--- src/rtl/distance_gray_tracker_pkg.sv ---
// distance_gray_pkg: shared tracker state type, default widths and Gray helper
package distance_gray_pkg;
  typedef enum logic [0:0] {EMPTY = 1'b0, TRACK = 1'b1} state_e;
  localparam int DIST_W_DEF = 5;
  localparam int GRAY_W_DEF = 3;
  function automatic logic [15:0] bin2gray(input logic [15:0] b);
    return b ^ (b >> 1);
  endfunction
endpackage

--- src/rtl/distance_gray_tracker_if.sv ---
// distance_gray_tracker_if: sample input and committed Gray output bundle
interface distance_gray_tracker_if #(
  parameter int DIST_W = 5,
  parameter int GRAY_W = 3
);
  logic              in_valid;
  logic [DIST_W-1:0] distance;
  logic [GRAY_W-1:0] gray_code;
  logic              gray_valid;
  logic              changed;
  logic              out_of_range;
  modport master (output in_valid, distance, input gray_code, gray_valid, changed, out_of_range);
  modport slave  (input in_valid, distance, output gray_code, gray_valid, changed, out_of_range);
endinterface

--- src/rtl/distance_gray_tracker_binner.sv ---
// distance_binner: clamps a distance to MAX_DIST and maps it to its bin by shifting
module distance_binner #(
  parameter int DIST_W   = 5,
  parameter int GRAY_W   = 3,
  parameter int MAX_DIST = 30
) (
  input  logic [DIST_W-1:0] distance_i,
  output logic [GRAY_W-1:0] bin_o,
  output logic              oor_o
);
  logic [DIST_W-1:0] d_c;
  always_comb begin
    oor_o = distance_i > DIST_W'(MAX_DIST);
    d_c   = oor_o ? DIST_W'(MAX_DIST) : distance_i;
    bin_o = GRAY_W'(d_c >> (DIST_W - GRAY_W));
  end
endmodule

--- src/rtl/distance_gray_tracker.sv ---
// distance_gray_tracker: bins distance samples, debounces the bin, emits it as Gray code
module distance_gray_tracker
  import distance_gray_pkg::*;
#(
  parameter int DIST_W     = DIST_W_DEF,
  parameter int GRAY_W     = GRAY_W_DEF,
  parameter int MAX_DIST   = 30,
  parameter int STABLE_CNT = 4
) (
  input logic clk,
  input logic rst,
  distance_gray_tracker_if.slave bus
);
  localparam int CW = $clog2(STABLE_CNT + 1);
  logic [GRAY_W-1:0] bin, cand_q, cand_d, comm_q, comm_d, gray_q, gray_d;
  logic [CW-1:0]     cnt_q, cnt_d;
  state_e            state_q, state_d;
  logic              oor, commit, changed_q, oor_q;
  distance_binner #(
    .DIST_W  (DIST_W),
    .GRAY_W  (GRAY_W),
    .MAX_DIST(MAX_DIST)
  ) u_binner (
    .distance_i(bus.distance),
    .bin_o     (bin),
    .oor_o     (oor)
  );
  // commit is judged on the updated run length so it lands one clock after the final sample
  always_comb begin
    cand_d  = bus.in_valid ? bin : cand_q;
    cnt_d   = !bus.in_valid            ? cnt_q :
              (bin != cand_q)          ? CW'(1) :
              (cnt_q == CW'(STABLE_CNT)) ? cnt_q : cnt_q + CW'(1);
    commit  = bus.in_valid && (cnt_d == CW'(STABLE_CNT)) && ((cand_d != comm_q) || (state_q == EMPTY));
    state_d = commit ? TRACK : state_q;
    comm_d  = commit ? cand_d : comm_q;
    gray_d  = commit ? GRAY_W'(bin2gray(16'(cand_d))) : gray_q;
  end
  always_ff @(posedge clk) begin
    if (rst) begin
      cand_q    <= '0;
      cnt_q     <= '0;
      comm_q    <= '0;
      gray_q    <= '0;
      state_q   <= EMPTY;
      changed_q <= 1'b0;
      oor_q     <= 1'b0;
    end else begin
      cand_q    <= cand_d;
      cnt_q     <= cnt_d;
      comm_q    <= comm_d;
      gray_q    <= gray_d;
      state_q   <= state_d;
      changed_q <= commit;
      oor_q     <= bus.in_valid && oor;
    end
  end
  assign bus.gray_code    = gray_q;
  assign bus.gray_valid   = (state_q == TRACK);
  assign bus.changed      = changed_q;
  assign bus.out_of_range = oor_q;
endmodule

--- src/flat_wrapper.sv ---
// flat-port wrapper written by rule: the top's interface ports become plain ports
module distance_gray_tracker_flat import distance_gray_pkg::*;
#(
  parameter int DIST_W     = DIST_W_DEF,
  parameter int GRAY_W     = GRAY_W_DEF,
  parameter int MAX_DIST   = 30,
  parameter int STABLE_CNT = 4
)
  (clk, rst, bus_in_valid, bus_distance, bus_gray_code, bus_gray_valid, bus_changed, bus_out_of_range);
  distance_gray_tracker_if #(.DIST_W(DIST_W), .GRAY_W(GRAY_W)) bus_i ();
  input logic clk;
  input logic rst;
  input wire logic [$bits(bus_i.in_valid)-1:0] bus_in_valid;
  input wire logic [$bits(bus_i.distance)-1:0] bus_distance;
  output wire logic [$bits(bus_i.gray_code)-1:0] bus_gray_code;
  output wire logic [$bits(bus_i.gray_valid)-1:0] bus_gray_valid;
  output wire logic [$bits(bus_i.changed)-1:0] bus_changed;
  output wire logic [$bits(bus_i.out_of_range)-1:0] bus_out_of_range;
  assign bus_i.in_valid = bus_in_valid;
  assign bus_i.distance = bus_distance;
  assign bus_gray_code = bus_i.gray_code;
  assign bus_gray_valid = bus_i.gray_valid;
  assign bus_changed = bus_i.changed;
  assign bus_out_of_range = bus_i.out_of_range;
  distance_gray_tracker #(.DIST_W(DIST_W), .GRAY_W(GRAY_W), .MAX_DIST(MAX_DIST), .STABLE_CNT(STABLE_CNT)) u_core (.clk(clk), .rst(rst), .bus(bus_i));
endmodule
--- config.mk ---
export PLATFORM = ihp-sg13g2
export DESIGN_NAME = distance_gray_tracker_flat
export DESIGN_NICKNAME = d
export VERILOG_FILES = /design/src/rtl/distance_gray_tracker_pkg.sv /design/src/rtl/distance_gray_tracker_if.sv /design/src/rtl/distance_gray_tracker_binner.sv /design/src/rtl/distance_gray_tracker.sv /design/src/flat_wrapper.sv
export SDC_FILE = /design/constraint.sdc
export NUM_CORES = 1
export LEC_CHECK = 0
export ABC_CLOCK_PERIOD_IN_PS = 1210
export BUFFER_PORTS_ARGS = -buffer_cell sg13g2_buf_2
export CORE_AREA = 18 18 81 84
export CTS_BUF_LIST = sg13g2_buf_16
export CTS_CLUSTER_DIAMETER = 120
export DETAILED_ROUTE_END_ITERATION = 10
export DIE_AREA = 0 0 99 102
export SYNTH_ARGS = -nofsm -noshare
export SYNTH_HDL_FRONTEND = slang
export SYNTH_HIERARCHICAL = 1
export SYNTH_SLANG_ARGS = --single-unit
--- constraint.sdc ---
create_clock -name clk -period 1.21 [get_ports clk]
set_input_delay 0 -clock clk [delete_from_list [all_inputs] [get_ports clk]]
set_output_delay 0 -clock clk [all_outputs]
set_load 0.01 [all_outputs]
Word-level counts from Yosys, hierarchy flattened
Cells that the tools add are included.
- flip-flop bits (word level): 15
- input bits: 8
- output and inout port bits: 6
- $add $sub $neg: 1
- order comparisons: 1
- equal/unequal tests: 4
- mux-type cells: 5
- bitwise operators: 2
- reduce and logical (&&, ||, !) cells: 4
- operators by type and width (cell ; count):
    3-bit two-way mux ; 4
    3-bit == test, second input constant ; 2
    3-bit inequality test ; 2
    5-bit greater-than comparator, second input constant ; 1
    5-bit two-way mux ; 1
    3-bit by 1-bit adder with 3-bit output, second input constant ; 1
    1-bit logical AND ; 3
    3-bit by 2-bit bitwise XOR with 3-bit output ; 1
    1-bit logical OR ; 1
    1-bit NOT ; 1

Longest topological paths before layout
Gate-level depths: netlist of the first run.
- depth in word-level cells: 8
- mapped depth: 6
- depth with buffers taken out: 5

Hierarchy
Netlist of the first run, hierarchy kept.
- by module, submodules not included (module ; times used ; cells each ; area an instance (µm²)):
    distance_gray_tracker ; 1 ; 75 ; 1382.5
    distance_binner ; 1 ; 6 ; 45.4

Least setup slack after synthesis of the first run
No wires, ideal clock.
- path kind: register to register
- start: register u_core.cand_q[0]
- end: register u_core.gray_q[0] (netlist: u_core/bus.gray_code[0])
- library setup time: 118 ps
- arrival time: 872 ps
- setup slack: 220 ps
- cell stages (with the launch flop): 6
- period minus slack after synthesis: 990 ps
- path through: dfrbpq_1 -> xor2_1 -> nor3_2 -> nand3_1 -> nand2b_2 -> mux2_1
- word-level cells in the longest chain between the ends: 6
- elaborated cells on any way between the ends: 10
- those cells by class: 3 x eq/ne; 3 x mux; 1 x bitwise; 3 x reduce/logical
- ends and longest elaborated chain (element ; RTL line ; RTL):
    start: declaration ; distance_gray_tracker.sv:15 ; logic [GRAY_W-1:0] bin, cand_q, cand_d, comm_q, comm_d, gray_q, gray_d;
    start signal: assignment ; distance_gray_tracker.sv:49 ; cand_q <= cand_d;
    3-bit inequality test ; distance_gray_tracker.sv:32 ; (bin != cand_q) ? CW'(1) :
    3-bit two-way mux ; distance_gray_tracker.sv:32 ;
    3-bit two-way mux ; distance_gray_tracker.sv:31 ; cnt_d = !bus.in_valid ? cnt_q :
    3-bit == test ; distance_gray_tracker.sv:34 ; commit = bus.in_valid && (cnt_d == CW'(STABLE_CNT)) && ((cand_d != comm_q) || (state_q == EMPTY));
    1-bit logical AND (2 in series) ; distance_gray_tracker.sv:34 ;
    end signal: assignment ; distance_gray_tracker.sv:52 ; gray_q <= gray_d;
    end: declaration ; distance_gray_tracker.sv:15 ;
Parallel ways exist; a longest one is shown, timed or not.
A chain may end at the register's enable or synchronous reset.

Worst setup path after layout of the first run
- start: register u_core.cand_q[1]
- end: register u_core.gray_q[0] (netlist: u_core/bus.gray_code[0])
The elaborated chain is that of the path after synthesis.

==> results of run 1 <==
[worst reg2reg max path: cells and delay by family (launching register included)]
kind                      cells  stage delay [ns]
and+or+nand+nor               3             0.44
DFF                           1             0.21
muxes                         1             0.17
xor gates and xnor gates      1             0.12
[cell type report]
| class | count | area (µm²) |
|---|---|---|
| Fill cell | 248 | 2279 |
| Clock buffer | 3 | 136.1 |
| Multi-Input combinational cell | 54 | 642.3 |
| Sequential cell | 14 | 685.8 |
| Inverter | 6 | 32.66 |
| Timing Repair Buffer | 15 | 132.5 |
| Tie cell | 14 | 101.6 |
[final timing paths]
| path | startpoint | end | slack (ns) | depth (start not counted) |
|---|---|---|---|---|
| setup / recovery | u_core/cand_q[1]$_SDFF_PP0_ | u_core/bus.gray_code[0]$_SDFFE_PP0P_ | 0.16 | 5 |
| hold reg to reg | u_core/bus.gray_valid$_SDFFE_PP0P_ | u_core/bus.gray_valid$_SDFFE_PP0P_ | 0.31 | 2 |
| setup reg to reg | u_core/cand_q[1]$_SDFF_PP0_ | u_core/bus.gray_code[0]$_SDFFE_PP0P_ | 0.16 | 5 |
| hold / removal | rst | u_core/cnt_q[2]$_SDFF_PP0_ | 0.05 | 2 |
[metal layers]
metal   vias up  routed length [µm]  part of all wire (%)
Metal1      313                   -                     -
Metal2      220                1403                    66
Metal3        0                 709                    34
Metal4        0                   0                     0
Metal5        -                   0                     0
[flip-flops by register name, indices dropped and copies added, names as in the netlist]
register and flops:
u_core/bus.out_of_range 1, u_core/cnt_q 3, u_core/bus.gray_code 2, u_core/cand_q 3
u_core/bus.changed 1, u_core/comm_q 3, u_core/bus.gray_valid 1
[cell usage after synthesis (all sizes together)]
cell type,instances,area [µm²]
a21o,1,12.70
a21oi,2,18.14
a221oi,1,14.52
a22oi,2,21.70
and2,3,27.22
and3,1,12.70
buf,6,59.88
dfrbpq,14,685.8
inv,6,32.66
mux2,8,148.8
nand2b,2,23.59
nand3,1,9.072
nand3b,1,12.70
nand4,2,21.77
nor2,8,58.06
nor2b,5,45.36
nor3,4,43.55
o21ai,3,27.22
tiehi,1,7.258
xnor2,3,43.55
xor2,7,101.6
[power by group]
part | total [mW] | internal [mW] | switching (mW)
Combinational | 0.0707 | 0.0319 | 0.0388
Sequential | 0.643 | 0.637 | 0.00532
Clock | 0.488 | 0.361 | 0.126
Total | 1.20 | 1.03 | 0.171
[kinds of logic (layout without fill, tap and decap cells)]
kind of cell	after synthesis	in the layout	share of synthesized area, %
and+or+nand+nor	27	27	17.79
DFF	14	14	48.03
buffers and inverters	12	24	6.481
xor gates and xnor gates	10	10	10.17
AOI/OAI and AO/OA	9	9	6.602
muxes	8	8	10.42
other	1	14	0.5083
[metrics by stage]
stage	hold WS (ns)	cells	power, mW	instance area, µm²
after floorplan	0.1444	94	0.7023	1522
after global placement	0.1783	103	0.7159	1595
after detailed placement	0.1839	103	0.7170	1595
after CTS	0.05436	106	1.209	1731
after global routing	0.06278	106	1.232	1731
final	0.05439	106	1.201	1731
==> results.py, run 1 <==
metrics = {
    "outcome": {
        "status": "finished clean",
    },
    "critical_path": {
        "cp.required_ns": 1.21,
        "cp_slowest_stage_delay_ns": 0.21,
        "crit_arrival_ns": 1.06,
        "critPathTopFamily": "simple AND/OR/NAND/NOR gates",
        "worstSetupStartpointType": "register",
        "crit_type": "register to register",
        "cp_cell_sequence": "xor2_1 > nor3_2 > nand3_1 > nand2b_2 > mux2_1",
        "slowest_stage": "dfrbpq_1",
        "crit_buf_inv": 0,
        "cp_max_fo": 6,
        "end_kind": "register",
    },
    "drt": {
        "drc": 0,
        "drt_iter0_markers": 67,
        "wire_per_inst_um": 19.92,
        "via_per_inst": 5.028,
        "antenna_left": 0,
        "vias": 533,
        "drt-total-wl_mm": 2.112,
        "first_pass_iters": 2,
    },
    "global_route": {
        "grt_pass1_wl_mm": 3.391,
        "track_usage_pct": 3.035,
        "metal2_usage_pct": 8.839,
        "antenna_found_initial": 0,
        "metal3_usage_pct": 3.828,
        "grt_pass1_vias": 554,
        "top_usage_layer": "Metal2",
        "grt_max_degree": 9,
        "gr-total-overflow": 0,
        "use_metal4_pct": 0,
    },
    "sta": {
        "rsz0062_at_grt": "false",
        "clock_skew_ns": 0.001230,
        "slew_viol_final": 0,
        "hold_viol_final": 0,
        "period_needed_ns": 1.055,
        "max_slew_margin_pct": 94.59,
        "setup_violations": 0,
        "max_freq_ghz": 0.9479,
        "drv_fanout": 0,
        "fin_ws_ns": 0.1551,
        "finalSetupTns_ns": 0,
        "tightest_slew_ns": 0.1356,
        "finalCritPeriodShare_pct": 87.19,
    },
    "clocking": {
        "cts.sinks": 14,
        "clk_path_buf_depth": 2,
        "cts_tree": "done",
        "cts-root-buf": "buf_16",
        "cts_hold_buf": 0,
        "cts_resized": 0,
        "postCtsSetupRepairBufs": 0,
        "path_clk_slew_ns": 0.02,
        "cts_buffers": 3,
        "htreeDepth": 1,
        "clk_latency_ns": 0.12,
    },
    "place": {
        "place_congestion": 0.4431,
        "io_buffers": 13,
        "place_ws_ns": 0.1502,
    },
    "layout": {
        "diodes": 0,
        "fin_nets": 116,
        "drive_gt1_share_pct": 18.87,
        "syn2layout_area_growth_pct": 21.22,
        "final_cell_mix": "14 x dfrbpq_1, 14 x tiehi, 13 x buf_2",
        "fin_util_pct": 43.17,
    },
    "synthesis": {
        "synth_seq_cells": 14,
        "ys_types": 25,
        "synthCells": 81,
        "syn_area_per_cell_um2": 17.63,
        "yosysWarnings": 5,
        "synth_area_um2": 1428,
        "yosysSeqAreaShare_pct": 48.03,
    },
    "floorplanning": {
        "fp.dieH_um": 102,
        "die_width_um": 99,
        "coreArea_um2": 4010,
        "taps": 0,
        "die_area_um2": 10100,
        "ioPinCount": 14,
        "rows": 17,
        "start_util_pct": 35.61,
    },
    "job": {
        "drv_cap": 0,
    },
    "power_and_ir_drop": {
        "power_density_nw_per_um2": 693.8,
        "ir_drop_mv": 3.921,
        "power.leakage_nw": 149.4,
    },
    "min_path": {
        "hold_path_class": "input port to register",
    },
}
Power figures use the tool's default switching activity.
==> run 2: changes to the inputs <==
- CAP_MARGIN: unset -> 15
- CORE_AREA: 18 18 81 84 -> 20 20 83 86
- DIE_AREA: 0 0 99 102 -> 0 0 103 106
==> results.py, run 2 (synthesized netlist as in run 1, its figures left out) <==
metrics = {
    "power_and_ir_drop": {
        "ir_drop_mv": 7.856,
        "power.leakage_nw": 136.8,
        "power_density_nw_per_um2": 693.8,
        "p_total_mw": 1.201,
    },
    "sta": {
        "hold_ws_ns": 0.04231,
        "tightest_slew_ns": 0.1560,
        "drv_fanout": 0,
        "hold_viol_final": 0,
        "finalCritPeriodShare_pct": 85.27,
        "rsz0062_at_grt": "false",
        "finalSetupTns_ns": 0,
        "max_freq_ghz": 0.9693,
        "clock_skew_ns": 0.002136,
        "period_needed_ns": 1.032,
        "setup_violations": 0,
        "max_slew_margin_pct": 93.78,
        "slew_viol_final": 0,
    },
    "layout": {
        "multiInputGateArea_um2": 642.3,
        "fin_nets": 116,
        "reg_top3": "u_core/cand_q (3), u_core/cnt_q (3), u_core/comm_q (3)",
        "fill_cells": 232,
        "drive_gt1_share_pct": 18.87,
        "diodes": 0,
        "final_cell_mix": "14 x dfrbpq_1, 14 x tiehi, 13 x buf_2",
        "syn2layout_area_growth_pct": 21.22,
        "final-seq-area_um2": 685.8,
    },
    "clocking": {
        "clk_latency_ns": 0.12,
        "cts_hold_buf": 0,
        "postCtsSetupRepairBufs": 0,
        "path_clk_slew_ns": 0.02,
        "cts_buffers": 3,
        "cts-root-buf": "buf_16",
        "cts_resized": 0,
        "htreeDepth": 1,
        "clk_path_buf_depth": 2,
        "cts_tree": "done",
        "cts.sinks": 14,
    },
    "drt": {
        "drt_iter0_markers": 30,
        "via_per_inst": 5.491,
        "wire_per_inst_um": 20.80,
        "drc": 0,
        "drt-total-wl_mm": 2.205,
        "antenna_left": 0,
        "first_pass_iters": 4,
        "vias": 582,
    },
    "floorplanning": {
        "ioPinCount": 14,
        "die_width_um": 103,
        "start_util_pct": 37.84,
        "coreArea_um2": 3774,
        "die_area_um2": 10920,
        "rows": 16,
        "taps": 0,
        "fp.dieH_um": 106,
    },
    "job": {
        "drv_cap": 0,
    },
    "critical_path": {
        "cp_max_fo": 6,
        "crit_start": "u_core/cand_q[2]$_SDFF_PP0_",
        "r2r-end": "u_core/comm_q[1]$_SDFFE_PP0P_",
        "rrSetupSlack_ns": 0.18,
        "endpoint": "u_core/comm_q[1]$_SDFFE_PP0P_",
        "cp.required_ns": 1.21,
        "slowest_stage": "dfrbpq_1",
        "cp_slowest_stage_delay_ns": 0.20,
        "r2r_start": "u_core/cand_q[2]$_SDFF_PP0_",
        "crit_type": "register to register",
        "crit_arrival_ns": 1.03,
        "cp_cell_sequence": "xor2_1 > nor3_2 > nand3_1 > nand2b_2 > mux2_1",
        "reg2reg_depth": 5,
        "worstSetupStartpointType": "register",
        "end_kind": "register",
    },
    "global_route": {
        "track_usage_pct": 3.150,
        "gr-total-overflow": 0,
        "grt_pass1_wl_mm": 3.614,
        "grt_max_degree": 9,
        "grt_pass1_vias": 630,
        "antenna_found_initial": 0,
    },
    "place": {
        "place_congestion": 0.4825,
        "io_buffers": 13,
        "hpwlAfterDp_mm": 1.749,
    },
    "min_path": {
        "hold_path_class": "input port to register",
    },
    "outcome": {
        "status": "finished clean",
    },
}
run 2: cell counts in the layout (fill, tap and decap cells not counted):
Identical to the previous run, type by type.
run 2: how the worst min path moves through the flow:
stage	startpoint	to	slack (ns)	depth (start not counted)
CTS	rst	u_core/bus.gray_valid$_SDFFE_PP0P_	0.04	2
global route	rst	u_core/bus.gray_valid$_SDFFE_PP0P_	0.06	2
global placement	rst	u_core/bus.gray_valid$_SDFFE_PP0P_	0.18	2
floorplan	rst	u_core/cand_q[0]$_SDFF_PP0_	0.14	2
detailed placement	rst	u_core/bus.gray_valid$_SDFFE_PP0P_	0.18	2
finish	rst	u_core/bus.gray_valid$_SDFFE_PP0P_	0.04	2
run 2: area by class of cell:
| cell class | instances | area share (%) |
|---|---|---|
| Inverter | 6 | 1.887 |
| Tie cell | 14 | 5.870 |
| Multi-Input combinational cell | 54 | 37.11 |
| Timing Repair Buffer | 15 | 7.652 |
| Sequential cell | 14 | 39.62 |
| Clock buffer | 3 | 7.862 |
run 2: layer usage:
layer	vias to the layer above	wire length (µm)	GRT usage [%]	share of wire, %
Metal5	-	0	0	0
Metal3	12	898	4.740	41
Metal1	320	-	-	-
Metal2	250	1243	8.414	56
Metal4	0	63	0	2.9
run 2: power breakdown:
group	internal [mW]	switching [mW]
clock network	0.361	0.126
registers	0.637	0.00541
logic	0.0319	0.0392
total	1.03	0.171
run 2: metrics by stage:
stage,worst slack (ns),cells,cell area (µm²),utilization (%)
4_1_cts,0.1642,106,1731,45.87
6_report,0.1783,106,1731,45.87
3_5_place_dp,0.1826,103,1595,42.26
2_1_floorplan,0.2202,94,1522,-
3_3_place_gp,0.1886,103,1595,42.26
5_1_grt,0.09063,106,1731,45.87
run 2: worst max-delay path, delay by kind of cell (launching register included):
family	cells	cell delay (ns)
multiplexers	1	0.17
XOR/XNOR	1	0.11
AND/OR/NAND/NOR	3	0.44
flip-flops	1	0.20
==> run 3: changes to the inputs <==
- ABC_CLOCK_PERIOD_IN_PS: 1210 -> 1300
- MAX_ROUTING_LAYER: unset -> Metal4
- clock period: 1.21 -> 1.3 ns (I/O delays scaled with it)
==> results.py, run 3 (synthesized netlist as in run 1, its figures left out) <==
metrics = {
    "layout": {
        "reg_top3": "u_core/cand_q (3), u_core/cnt_q (3), u_core/comm_q (3)",
        "fill_cells": 240,
        "final-seq-area_um2": 685.8,
        "syn2layout_area_growth_pct": 20.71,
        "diodes": 0,
        "final_cell_mix": "14 x dfrbpq_1, 14 x tiehi, 13 x buf_2",
        "fin_nets": 115,
        "fin_util_pct": 45.67,
        "drive_gt1_share_pct": 19.05,
        "design_area_um2": 1724,
        "multiInputGateArea_um2": 642.3,
    },
    "drt": {
        "drc": 0,
        "wl_metal2_mm": 1.411,
        "drt-total-wl_mm": 2.207,
        "antenna_left": 0,
        "vias": 538,
        "via_per_inst": 5.124,
        "wire_per_inst_um": 21.02,
        "first_pass_iters": 3,
        "dr_wl_metal3_um": 791,
        "routed-wl-metal4_um": 4,
        "drt_iter0_markers": 40,
    },
    "floorplanning": {
        "coreArea_um2": 3774,
        "die_area_um2": 10920,
        "taps": 0,
        "start_util_pct": 37.84,
        "die_width_um": 103,
        "fp.dieH_um": 106,
        "rows": 16,
        "ioPinCount": 14,
    },
    "place": {
        "placed_cell_area_um2": 1588,
        "hpwlAfterDp_mm": 1.806,
        "io_buffers": 13,
        "place_congestion": 0.5960,
    },
    "sta": {
        "tightest_slew_ns": 0.1615,
        "drv_fanout": 0,
        "finalCritPeriodShare_pct": 85.21,
        "finalSetupTns_ns": 0,
        "max_slew_margin_pct": 93.56,
        "period_needed_ns": 1.108,
        "setup_violations": 0,
        "hold_ws_ns": 0.04782,
        "clock_skew_ns": 0.0005263,
        "max_freq_ghz": 0.9028,
        "slew_viol_final": 0,
        "rsz0062_at_grt": "false",
        "hold_viol_final": 0,
    },
    "critical_path": {
        "cp_slowest_stage_delay_ns": 0.20,
        "end_kind": "register",
        "crit_start": "u_core/cand_q[2]$_SDFF_PP0_",
        "worstSetupStartpointType": "register",
        "cp_max_fo": 6,
        "crit_arrival_ns": 1.11,
        "r2r_start": "u_core/cand_q[2]$_SDFF_PP0_",
        "cp_cell_sequence": "xor2_1 > nor3_2 > nand3_1 > nand2b_2 > mux2_1",
        "cp.required_ns": 1.30,
        "crit_type": "register to register",
        "slowest_stage": "dfrbpq_1",
    },
    "global_route": {
        "grt_max_degree": 9,
        "gr-total-overflow": 0,
        "grt_pass1_vias": 574,
        "track_usage_pct": 4.413,
        "grt_pass1_wl_mm": 3.700,
        "antenna_found_initial": 0,
    },
    "power_and_ir_drop": {
        "power.leakage_nw": 133.5,
        "power_density_nw_per_um2": 645.4,
        "ir_drop_mv": 3.889,
    },
    "clocking": {
        "htreeDepth": 1,
        "path_clk_slew_ns": 0.02,
        "cts-root-buf": "buf_16",
        "clk_path_buf_depth": 2,
        "postCtsSetupRepairBufs": 0,
        "cts_tree": "done",
        "cts.sinks": 14,
        "cts_hold_buf": 0,
        "cts_buffers": 3,
        "cts_resized": 0,
        "clk_latency_ns": 0.12,
    },
    "min_path": {
        "hold_start": "rst",
        "hold_path_class": "input port to register",
    },
    "outcome": {
        "status": "finished clean",
    },
    "job": {
        "drv_cap": 0,
    },
}
run 3: cell types whose count changed in the layout (fill, tap and decap cells not counted), sizes merged:
cell,before,now
buf,18,17
run 3: stage by stage:
stage,cells,power [mW],worst slack [ns]
5_1_grt,105,1.148,0.08436
4_1_cts,105,1.120,0.1837
2_1_floorplan,94,0.6537,0.3102
3_3_place_gp,102,0.6651,0.2298
3_5_place_dp,102,0.6667,0.2098
6_report,105,1.112,0.1923
run 3: power breakdown:
part / total (mW) / switching (mW) / internal [mW]
combinational: 0.0647 / 0.0357 / 0.0290
sequential: 0.599 / 0.00531 / 0.593
clock: 0.449 / 0.113 / 0.336
total: 1.11 / 0.154 / 0.958
run 3: path summary, 6_finish.rpt:
check	cells past startpoint	slack [ns]	endpoint
worst max-delay path	5	0.19	u_core/comm_q[1]$_SDFFE_PP0P_
worst min-delay path	2	0.05	u_core/bus.gray_valid$_SDFFE_PP0P_
worst max register to register	5	0.19	u_core/comm_q[1]$_SDFFE_PP0P_
worst min register to register	2	0.33	u_core/bus.gray_valid$_SDFFE_PP0P_
run 3: critical path: cells and delay by family (launching register included):
family | cells | cell delay (ns)
AND/OR/NAND/NOR | 3 | 0.51
multiplexers | 1 | 0.16
flip-flops | 1 | 0.20
XOR/XNOR | 1 | 0.12
run 3: layer usage:
metal | vias up | share of wire [%] | global-route usage [%]
Metal1 | 315 | - | -
Metal2 | 221 | 64 | 9.149
Metal3 | 2 | 36 | 4.180
Metal4 | 0 | 0.18 | 0
Metal5 | - | 0 | -
run 3: area by class of cell:
cell class / count / share of cell area (%)
multi-input combinational: 54 / 37.26
inverter: 6 / 1.895
clock buffer: 3 / 7.895
tie: 14 / 5.895
sequential: 14 / 39.79
timing repair buffer: 14 / 7.263
